===== src/rtl/cpu_types_pkg.sv =====
// Shared datapath types for the five-stage MIPS core.
package cpu_types_pkg;
    localparam int REG_W  = 5;
    localparam int WORD_W = 32;

    typedef logic [REG_W-1:0]  regbits_t;
    typedef logic [WORD_W-1:0] word_t;
endpackage


===== src/rtl/hazard_detect.sv =====
// Load-use comparator: ID reads a register that the load in EX will write.
// Purely combinational (0 cycles); no flow control of its own.
module hazard_detect
    import cpu_types_pkg::*;
(
    input  logic     ex_memread,
    input  regbits_t ex_rd,
    input  regbits_t id_rs,
    input  regbits_t id_rt,
    input  logic     id_uses_rt,
    output logic     lu
);
    assign lu = ex_memread && (ex_rd != '0) &&
                ((ex_rd == id_rs) || (id_uses_rt && (ex_rd == id_rt)));
endmodule


===== config.mk =====
export PLATFORM = asap7
export DESIGN_NAME = hazard_detect
export DESIGN_NICKNAME = d
export VERILOG_FILES = /design/src/rtl/cpu_types_pkg.sv /design/src/rtl/hazard_detect.sv
export SDC_FILE = /design/constraint.sdc
export NUM_CORES = 1
export LEC_CHECK = 0
export BUFFER_PORTS_ARGS = -buffer_cell BUFx2_ASAP7_75t_R
export CAP_MARGIN = 20
export CORE_AREA = 2.5 2.5 6.6 6.8
export CORNER = WC
export DETAILED_ROUTE_END_ITERATION = 12
export DIE_AREA = 0 0 9.1 9.3
export PLACE_DENSITY = 0.48
export SYNTH_ARGS = -nofsm -noshare
export SYNTH_HDL_FRONTEND = slang
export SYNTH_SLANG_ARGS = --single-unit
export TNS_END_PERCENT = 10

===== constraint.sdc =====
# times in ps, capacitances in fF
create_clock -name vclk -period 380
set_input_delay 57 -clock vclk [all_inputs]
set_output_delay 57 -clock vclk [all_outputs]
set_load 0.5 [all_outputs]

# Yosys cells after proc, flatten, opt, wreduce, memory -nomap -nowiden
# Index checks and enable logic that the tools add are counted.
dict set report word_totals {
  input_bits 17
  reg_bits 0
  out_inout_bits 1
  elab_cells 7
}
dict set report op_classes {
  eq_ne 2
  n_reduce_logical 5
}
# operator count
set op_table {}
lappend op_table {{$eq A5 B5 Y1} 2}
lappend op_table {{$reduce_bool A5 Y1} 1}
lappend op_table {{$logic_and A1 B1 Y1} 3}
lappend op_table {{$logic_or A1 B1 Y1} 1}

# Longest topological paths before layout
# Gate-level depths: netlist (run 1).
dict set report logic_depth {
  depth_word 4
  mapped_depth 5
  mapped_depth_nobuf 4
}

# Worst setup path before layout (run 1)
# Ideal clock, no wire load.
dict set report synth_path {
  kind {input-to-output}
  start {input port id_rt[2]}
  end {output port lu}
  arrival_ps 224.8
  cell_stages 5
  path_buffers 1
  setup_slack_ps 98.2
  required_time_ps 323.0
  cell_sequence {XNOR2x1 AND4x1 AND3x1 OA211x2 BUFx6f}
}
dict set report synth_via {
  elab_chain_len 4
}
# element line_no
set synth_lines {}
lappend synth_lines {{start, declared} hazard_detect.sv:9} ;# input regbits_t id_rt,
lappend synth_lines {{$eq A5 B5 Y1} hazard_detect.sv:14} ;# ((ex_rd == id_rs) || (id_uses_rt && (ex_rd == id_rt)));
lappend synth_lines {{$logic_and A1 B1 Y1} hazard_detect.sv:14}
lappend synth_lines {{$logic_or A1 B1 Y1} hazard_detect.sv:14}
lappend synth_lines {{$logic_and A1 B1 Y1} hazard_detect.sv:13} ;# assign lu = ex_memread && (ex_rd != '0) &&
lappend synth_lines {{end, declared} hazard_detect.sv:11} ;# output logic lu
# Every way passes these cells.

# Final worst setup path (run 1)
dict set report layout_path {
  start {input port ex_rd[2]}
  end {output port lu}
}
dict set report layout_via {
  elab_chain_len 4
  word_cells_on_any_way 7
  classes_between {eq/ne: 2; reduce/logical: 5}
}
# element line_no
set layout_lines {}
lappend layout_lines {{start, declared} hazard_detect.sv:7} ;# input regbits_t ex_rd,
lappend layout_lines {{$eq A5 B5 Y1} hazard_detect.sv:14}
lappend layout_lines {{$logic_and A1 B1 Y1} hazard_detect.sv:14}
lappend layout_lines {{$logic_or A1 B1 Y1} hazard_detect.sv:14}
lappend layout_lines {{$logic_and A1 B1 Y1 (*)} hazard_detect.sv:13}
# Every way passes the cells marked *; elsewhere a longest branch is shown, timed or not.

==> results of run 1 <==
-- cells in the mapped netlist --
master	number
AND3x1	1
AND4x1	1
AND5x1	1
BUFx6f	1
OA211x2	1
OR5x2	1
XNOR2x1	4
XNOR2x2	6
-- final cells by class --
class,count,area share [%]
multi-input cells,15,50.33
repair buffers,18,29.80
well taps,30,19.87
-- power breakdown --
| part | leakage [nW] | internal [W] | switching (W) |
|---|---|---|---|
| clock | 0 | 0 | 0 |
| combinational | 41.5 | 0.00000471 | 0.00000214 |
| sequential | 0 | 0 | 0 |
| total | 41.5 | 0.00000471 | 0.00000214 |
-- per-stage QoR --
step / std cells / worst slack [ps] / area [sq um] / util [%] / hold slack, ps
after floorplan: 16 / 98.16 / 2.362 / - / 165.5
after CTS: 63 / 53.96 / 4.403 / 26.84 / 189.7
final: 63 / 54.31 / 4.403 / 26.84 / 188.8
after global placement: 63 / 51.79 / 4.403 / 26.84 / 189.7
after detailed placement: 63 / 54.18 / 4.403 / 26.84 / 189.6
after global routing: 63 / 47.26 / 4.403 / 26.84 / 191.2
-- logic make-up (layout without fill, tap and decap cells) --
logic type	count (synthesis)	in the layout	synth area share, %
buffers and inverters	1	18	6.173
AO/OA/AOI/OAI	1	1	4.938
AND/OR/NAND/NOR	4	4	18.52
XOR/XNOR	10	10	70.37
-- routing by layer --
layer  global-route usage (%)  up-vias  wire (um)  share of wire, %
M6                          0        0          0                 0
M4                      1.141       10         17                21
M1                          -       87          -                 -
M7                          0        -          0                 0
M5                     0.8126        2         12                15
M3                      1.466       22         24                29
M2                      1.994       92         27                33
-- worst max-delay path by stage --
stage / from / end / cells after the start
2_1_floorplan: id_rt[2] / lu / 5
3_3_place_gp: ex_rd[2] / lu / 6
3_5_place_dp: ex_rd[2] / lu / 6
4_1_cts: ex_rd[2] / lu / 6
5_1_grt: ex_rd[2] / lu / 6
6_report: ex_rd[2] / lu / 6
==> summary.md, run 1 <==
| Metric | Value |
|---|---|
| P&R area growth vs syn | 86.42% |
| Fin crit share | 85.71% |
| Setup Crit Path Kind | in2out |
| Min cycle time layout | between 300 and 400 ps |
| TritonRoute pass-1 iters | 1 |
| Rows | 15 |
| Worst hold path class | in2out |
| Slowest cell delay on critical path | around 50 ps |
| CP top delay family | simple AND/OR/NAND/NOR gates |
| Worst-path fanout max | 3 |
| Post-DRT Antenna Nets | 0 |
| Sequential fraction of the synthesis area | 0% |
| Slew HR | 91.08% |
| Crit-path slowest cell | AND4x1 |
| Mean routed wirelength per cell | 1.302 um |
| Die ar. | 84.63 sq um |
| Vias per cell | 3.381 |
| # hold bufs at CTS | 0 |
| Nets | 52 |
| CP required | between 300 and 400 ps |
| Worst Setup End Kind | output port |
| Cell count after synthesis | 16 |
| Final-layout clock buffer total | 0 |
| Most frequent cells in the layout | BUFx2 (18), XNOR2x2 (6), XNOR2x1 (4) |
| Main area contributors after synthesis | XNOR2x2 (41%), XNOR2x1 (30%), BUFx6f (6.2%), OR5x2 (5.6%), AND5x1 (4.9%) |
| Peak VDD IR | 0.3028 mV |
| Hold wc startpoint | ex_memread |
| # port buffers | 18 |
| DRC violations left | 0 |
| Die width | 9.100 um |
| Footprint of the multi-input gates | 2.216 sq um |
| Critical Path Source Type | input pin |
| RePlAce Congestion | 0.4423 |
| Max Slew Vio Count | 0 |
| Most used cell, CP | BUFx2 |
| Setup TNS | 0 ps |
| Vias in the first global route | 240 |
| Overall Power | 0.000006891 W |
| Post-synth top area share | 40.74% |
| Synth area leader | XNOR2x2 |
| First-pass GRT wire length | 117 um |
| Worst-Margin Slew | ~29 ps |
| Share of cells above drive strength 1 | 78.79% |
| Status | finished clean |
| F_max | about 3100 MHz |
| Sequential cell count | 0 |
| Initial Utilization | 14.40% |
| Mean Syn Cell Area | ~0.15 sq um |
| Routed WL | about 82 um |
| Min-Delay Endpoint | lu |
| Hold Path Depth | 3 |
| Iteration-0 DRC Markers | 0 |
| CP arrival | between 200 and 300 ps |
| Cell variety after synth | 8 |
| Vias | between 200 and 250 |
| Pwr dens | 1565 nW/um^2 |
| Post-CTS setup buffers | 0 |
| Core Area | 16.40 sq um |
| GRT overflow | 0 |
| Final hold violation count | 0 |
| Io pins | 18 |
| All-layer global routing usage | 1.064% |
| Synthesized net count | 33 |
| Commonest non-fill, non-tap cell in the layout | BUFx2 |
| FILL cells | 79 |
| RSZ-0062 raised after global routing | false |
| CP cell instances | BUFx2 > XNOR2x1 > AND4x1 > AND3x1 > OA211x2 > BUFx2 |
| Diode count | 0 |
| # setup viols final | 0 |
| Critical path buffer and inverter count | 2 |
| Ys Warns | 1 |
| Chip height | 9.300 um |
| Largest net degree at the start of global routing | 4 |
| Synthesized area | 2.362 sq um |
| Max_cap viols | 0 |
| FF/Latch Area | 0 sq um |
| Post-CTS sizing | 0 |
| Leakage | 41.51 nW |
Power figures use the tool's default switching activity.
==> run 2: changes to the inputs <==
--- a/config.mk
+++ b/config.mk
@@ -12,6 +12,7 @@
 export DETAILED_ROUTE_END_ITERATION = 12
 export DIE_AREA = 0 0 9.1 9.3
 export PLACE_DENSITY = 0.48
+export SLEW_MARGIN = 20
 export SYNTH_ARGS = -nofsm -noshare
 export SYNTH_HDL_FRONTEND = slang
 export SYNTH_SLANG_ARGS = --single-unit
==> constraint.sdc (replaced) <==
# times in ps, capacitances in fF
create_clock -name vclk -period 380
set_input_delay 38 -clock vclk [all_inputs]
set_output_delay 38 -clock vclk [all_outputs]
set_load 0.5 [all_outputs]
==> run 2 against run 1 <==
Critical path type unchanged. Utilization is the same. Setup slack gained 42 ps. Sequential share of layout area is the same.
==> summary.md, run 2 (synthesis gave the netlist of run 1 again) <==
| Metric | Value |
|---|---|
| Status | finished clean |
| Peak VDD IR | 0.2387 mV (-21%) |
| Iteration-0 DRC Markers | 0 (unchanged) |
| Post-CTS setup buffers | 0 (unchanged) |
| Hold wc startpoint | ex_memread |
| F_max | 3519 MHz (+15%) |
| Logic gate share of total power | 100.0% (about the same) |
| Die ar. | 84.63 sq um (unchanged) |
| Worst-path fanout max | 3 (unchanged) |
| P&R area growth vs syn | 86.42% (unchanged) |
| Setup Crit Path Kind | in2out |
| # hold bufs at CTS | 0 (unchanged) |
| Int Pwr | 0.000004712 W (about the same) |
| Nets | 52 (unchanged) |
| Sequential cell count | 0 (unchanged) |
| Dpl cells | 63 (unchanged) |
| Post-DRT Antenna Nets | 0 (unchanged) |
| Chip height | 9.300 um (unchanged) |
| RSZ-0062 raised after global routing | false |
| M2 WL | 27 um (unchanged) |
| Hold Path Depth | 3 (unchanged) |
| Worst hold path class | in2out |
| Min-Delay Endpoint | lu |
| Post-CTS sizing | 0 (unchanged) |
| Most frequent cells in the layout | BUFx2 (18), XNOR2x2 (6), XNOR2x1 (4) |
| FF/Latch Area | 0 sq um (unchanged) |
| Max layer used | M5 |
| Setup TNS | 0 ps (unchanged) |
| Max_cap viols | 0 (unchanged) |
| M3 WL | 25 um (+4.2%) |
| Die width | 9.100 um (unchanged) |
| Commonest non-fill, non-tap cell in the layout | BUFx2 |
| Diode count | 0 (unchanged) |
| Final worst slack | 95.82 ps (+41.51 ps) |
| TritonRoute pass-1 iters | 1 (unchanged) |
| Final hold violation count | 0 (unchanged) |
| Largest net degree at the start of global routing | 4 (unchanged) |
| CP required | 342 ps (+19 ps) |
| Min cycle time layout | 284.2 ps (-41.51 ps) |
| Worst Setup End Kind | output port |
| Overall Power | 0.000006898 W (about the same) |
| DRC violations left | 0 (unchanged) |
| Clock share of power | 0% (unchanged) |
| Worst-Margin Slew | 28.86 ps (+0.3179 ps) |
| # setup viols final | 0 (unchanged) |
| # port buffers | 18 (unchanged) |
| Reg power frac | 0% (unchanged) |
| All-layer global routing usage | 1.097% (+0.033 points) |
| Slew HR | 90.98% (-0.099 points) |
| Io pins | 18 (unchanged) |
| Critical Path Source Type | input pin |
| GRT overflow | 0 (unchanged) |
| RePlAce Congestion | 0.4463 (+0.90%) |
| Vias in the first global route | 226 (-5.8%) |
| Rows | 15 (unchanged) |
| Max Slew Vio Count | 0 (unchanged) |
| Final-layout clock buffer total | 0 (unchanged) |
| Routed M4 length | 19 um (+12%) |
| Leakage | 41.51 nW (unchanged) |
| Mean routed wirelength per cell | 1.333 um (+2.4%) |
| Pwr dens | 1567 nW/um^2 (about the same) |
| Initial Utilization | 14.40% (unchanged) |
| Share of cells above drive strength 1 | 78.79% (unchanged) |
| CP arrival | 246 ps (-23 ps) |
| Final cell count without fillers | 63 (unchanged) |
| Fin crit share | 74.78% (-11 points) |
| Net Sw Frac | 31.09% (+0.063 points) |
| First-pass GRT wire length | 120 um (+2.6%) |
| Sw power | 0.000002145 W (+0.30%) |
| Routed WL | 84 um (+2.4%) |
| Dpl ws | 92.89 ps (+38.71 ps) |
| Core Area | 16.40 sq um (unchanged) |
| Vias | 215 (+0.94%) |
| Vias per cell | 3.413 (+0.94%) |
run 2: critical path, cell delays in order:
cell,delay (ps)
BUFx2,29
XNOR2x1,34
AND4x1,46
AND3x1,36
OA211x2,37
BUFx2,26
run 2: through the flow:
stage | cell area [sq um] | util, % | hold WS [ps]
floorplan | 2.362 | - | 127.5
global placement | 4.403 | 26.84 | 152.1
detailed placement | 4.403 | 26.84 | 152.0
CTS | 4.403 | 26.84 | 152.1
global route | 4.403 | 26.84 | 154.2
finish | 4.403 | 26.84 | 151.0
run 2: layout make-up:
class	instances	area [sq um]
repair buffers	18	1.312
multi-input cells	15	2.216
well taps	30	0.8748
fillers	92	12.00
run 2: how the worst max path moves through the flow:
stage,start,end,slack [ps],cells past startpoint
global route,ex_rd[0],lu,88,6
floorplan,id_rt[2],lu,136,5
CTS,ex_rd[0],lu,93,6
global placement,ex_rd[2],lu,95,6
finish,ex_rd[2],lu,96,6
detailed placement,ex_rd[0],lu,93,6
run 2: metal layers:
layer / GRT usage [%] / up-vias
M1: - / 88
M2: 1.950 / 99
M3: 1.609 / 20
M4: 1.390 / 8
M5: 0.6214 / 0
M6: 0 / 0
M7: 0 / -
run 2: power groups by stage:
| stage | clock (W) | combinational [W] | sequential (W) |
|---|---|---|---|
| floorplan | 0 | 0.00000371 | 0 |
| global placement | 0 | 0.00000700 | 0 |
| detailed placement | 0 | 0.00000698 | 0 |
| CTS | 0 | 0.00000699 | 0 |
| global route | 0 | 0.00000721 | 0 |
| finish | 0 | 0.00000690 | 0 |
==> run 3: changes to the inputs <==
==> constraint.sdc (replaced) <==
# times in ps, capacitances in fF
create_clock -name vclk -period 272
set_input_delay 27.2 -clock vclk [all_inputs]
set_output_delay 27.2 -clock vclk [all_outputs]
set_load 0.5 [all_outputs]
==> run 3 against run 2 <==
Die area is the same. Combinational power grew 39%. Routed wire length is the same. Via count grew 0.47%. Count of clock-buffer cells in the layout is the same. Critical path depth is the same.
==> summary.md, run 3 (synthesis gave the netlist of run 1 again) <==
| Metric | Value |
|---|---|
| FF/Latch Area | 0 sq um (unchanged) |
| Worst-path fanout max | 3 (unchanged) |
| Int Pwr | 0.000006582 W (+40%) |
| Hold Path Depth | 3 (unchanged) |
| P&R area growth vs syn | 86.42% (unchanged) |
| Post-CTS sizing | 0 (unchanged) |
| Net Sw Frac | 31.11% (about the same) |
| DRC violations left | 0 (unchanged) |
| Critical Path Source Type | input pin |
| Iteration-0 DRC Markers | 0 (unchanged) |
| Setup Crit Path Kind | in2out |
| Leakage | 41.51 nW (unchanged) |
| Vias in the first global route | 238 (+5.3%) |
| CP arrival | 235 ps (-11 ps) |
| First-pass GRT wire length | 115 um (-4.2%) |
| Hold wc startpoint | ex_memread |
| Final hold violation count | 0 (unchanged) |
| Mean routed wirelength per cell | 1.333 um (unchanged) |
| # port buffers | 18 (unchanged) |
| # setup viols final | 0 (unchanged) |
| RSZ-0062 raised after global routing | false |
| Max Slew Vio Count | 0 (unchanged) |
| Largest net degree at the start of global routing | 4 (unchanged) |
| Die width | 9.100 um (unchanged) |
| GRT overflow | 0 (unchanged) |
| Logic gate share of total power | 100.0% (about the same) |
| Reg power frac | 0% (unchanged) |
| Sw power | 0.000002991 W (+39%) |
| CP required | 245 ps (-97 ps) |
| Clock share of power | 0% (unchanged) |
| Sequential cell count | 0 (unchanged) |
| CP startpoint | ex_rd[0] |
| Vias | 216 (+0.47%) |
| Io pins | 18 (unchanged) |
| Vias per cell | 3.429 (+0.47%) |
| Core Area | 16.40 sq um (unchanged) |
| Share of cells above drive strength 1 | 78.79% (unchanged) |
| Commonest non-fill, non-tap cell in the layout | BUFx2 |
| Min-Delay Endpoint | lu |
| Routed WL | 84 um (unchanged) |
| Diode count | 0 (unchanged) |
| Worst-Margin Slew | 28.99 ps (+0.1304 ps) |
| Worst hold path class | in2out |
| TritonRoute pass-1 iters | 1 (unchanged) |
| Nets | 52 (unchanged) |
| FILL cells | 87 (-5.4%) |
| Min cycle time layout | 262.2 ps |
| Initial Utilization | 14.40% (unchanged) |
| # hold bufs at CTS | 0 (unchanged) |
| Peak VDD IR | 0.3129 mV (+31%) |
| Pwr dens | 2184 nW/um^2 (+39%) |
| Most frequent cells in the layout | BUFx2 (18), XNOR2x2 (6), XNOR2x1 (4) |
| Fin Hold WS | 129.3 ps (-21.69 ps) |
| Slew HR | 90.94% (about the same) |
| F_max | 3814 MHz |
| Fin crit share | 96.40% |
| Final core utilization | 26.84% (unchanged) |
| Status | finished clean |
| Post-DRT Antenna Nets | 0 (unchanged) |
| Die ar. | 84.63 sq um (unchanged) |
| Rows | 15 (unchanged) |
| Setup TNS | 0 ps (unchanged) |
| Max_cap viols | 0 (unchanged) |
| Worst Setup End Kind | output port |
| Chip height | 9.300 um (unchanged) |
| Final-layout clock buffer total | 0 (unchanged) |
| RePlAce Congestion | 0.4406 (-1.3%) |
| All-layer global routing usage | 1.097% (unchanged) |
| Post-CTS setup buffers | 0 (unchanged) |
[run 3: cell counts in the layout (fill, tap and decap cells not counted)]
No cell type changed its count.
[run 3: layer usage]
metal | up-vias | GRT usage, % | routed length (um)
M1 | 88 | - | -
M2 | 96 | 1.823 | 26
M3 | 18 | 1.216 | 18
M4 | 14 | 1.340 | 19
M5 | 0 | 1.338 | 19
M6 | 0 | 0 | 0
M7 | - | 0 | 0
[run 3: worst max path at each step]
stage          endpoint  slack [ps]  cells past startpoint
3_3_place_gp         lu           6                      6
6_report             lu          10                      6
5_1_grt              lu           3                      6
4_1_cts              lu           8                      6
2_1_floorplan        lu          50                      5
3_5_place_dp         lu           8                      6
[run 3: critical path: stages]
cell     delay (ps)
BUFx2            28
XNOR2x1          34
AND4x1           46
AND3x1           36
OA211x2          37
BUFx2            26
[run 3: per-stage QoR]
step                cell area [sq um]  std cells  total power (W)  setup slack, ps
global placement                4.403         63      0.000009729            6.482
finish                          4.403         63      0.000009614            9.789
floorplan                       2.362         16      0.000005165            49.76
global route                    4.403         63       0.00001004            2.534
CTS                             4.403         63      0.000009740            7.590
detailed placement              4.403         63      0.000009728            7.830
[run 3: power by group through the flow]
| stage | Combinational, W | Clock (W) | Sequential (W) |
|---|---|---|---|
| 3_3_place_gp | 0.00000973 | 0 | 0 |
| 4_1_cts | 0.00000974 | 0 | 0 |
| 5_1_grt | 0.0000100 | 0 | 0 |
| 6_report | 0.00000961 | 0 | 0 |
| 3_5_place_dp | 0.00000973 | 0 | 0 |
| 2_1_floorplan | 0.00000517 | 0 | 0 |
[run 3: layout make-up]
type / instances / area, sq um / area share (%)
well taps: 30 / 0.8748 / 19.87
multi-input cells: 15 / 2.216 / 50.33
repair buffers: 18 / 1.312 / 29.80
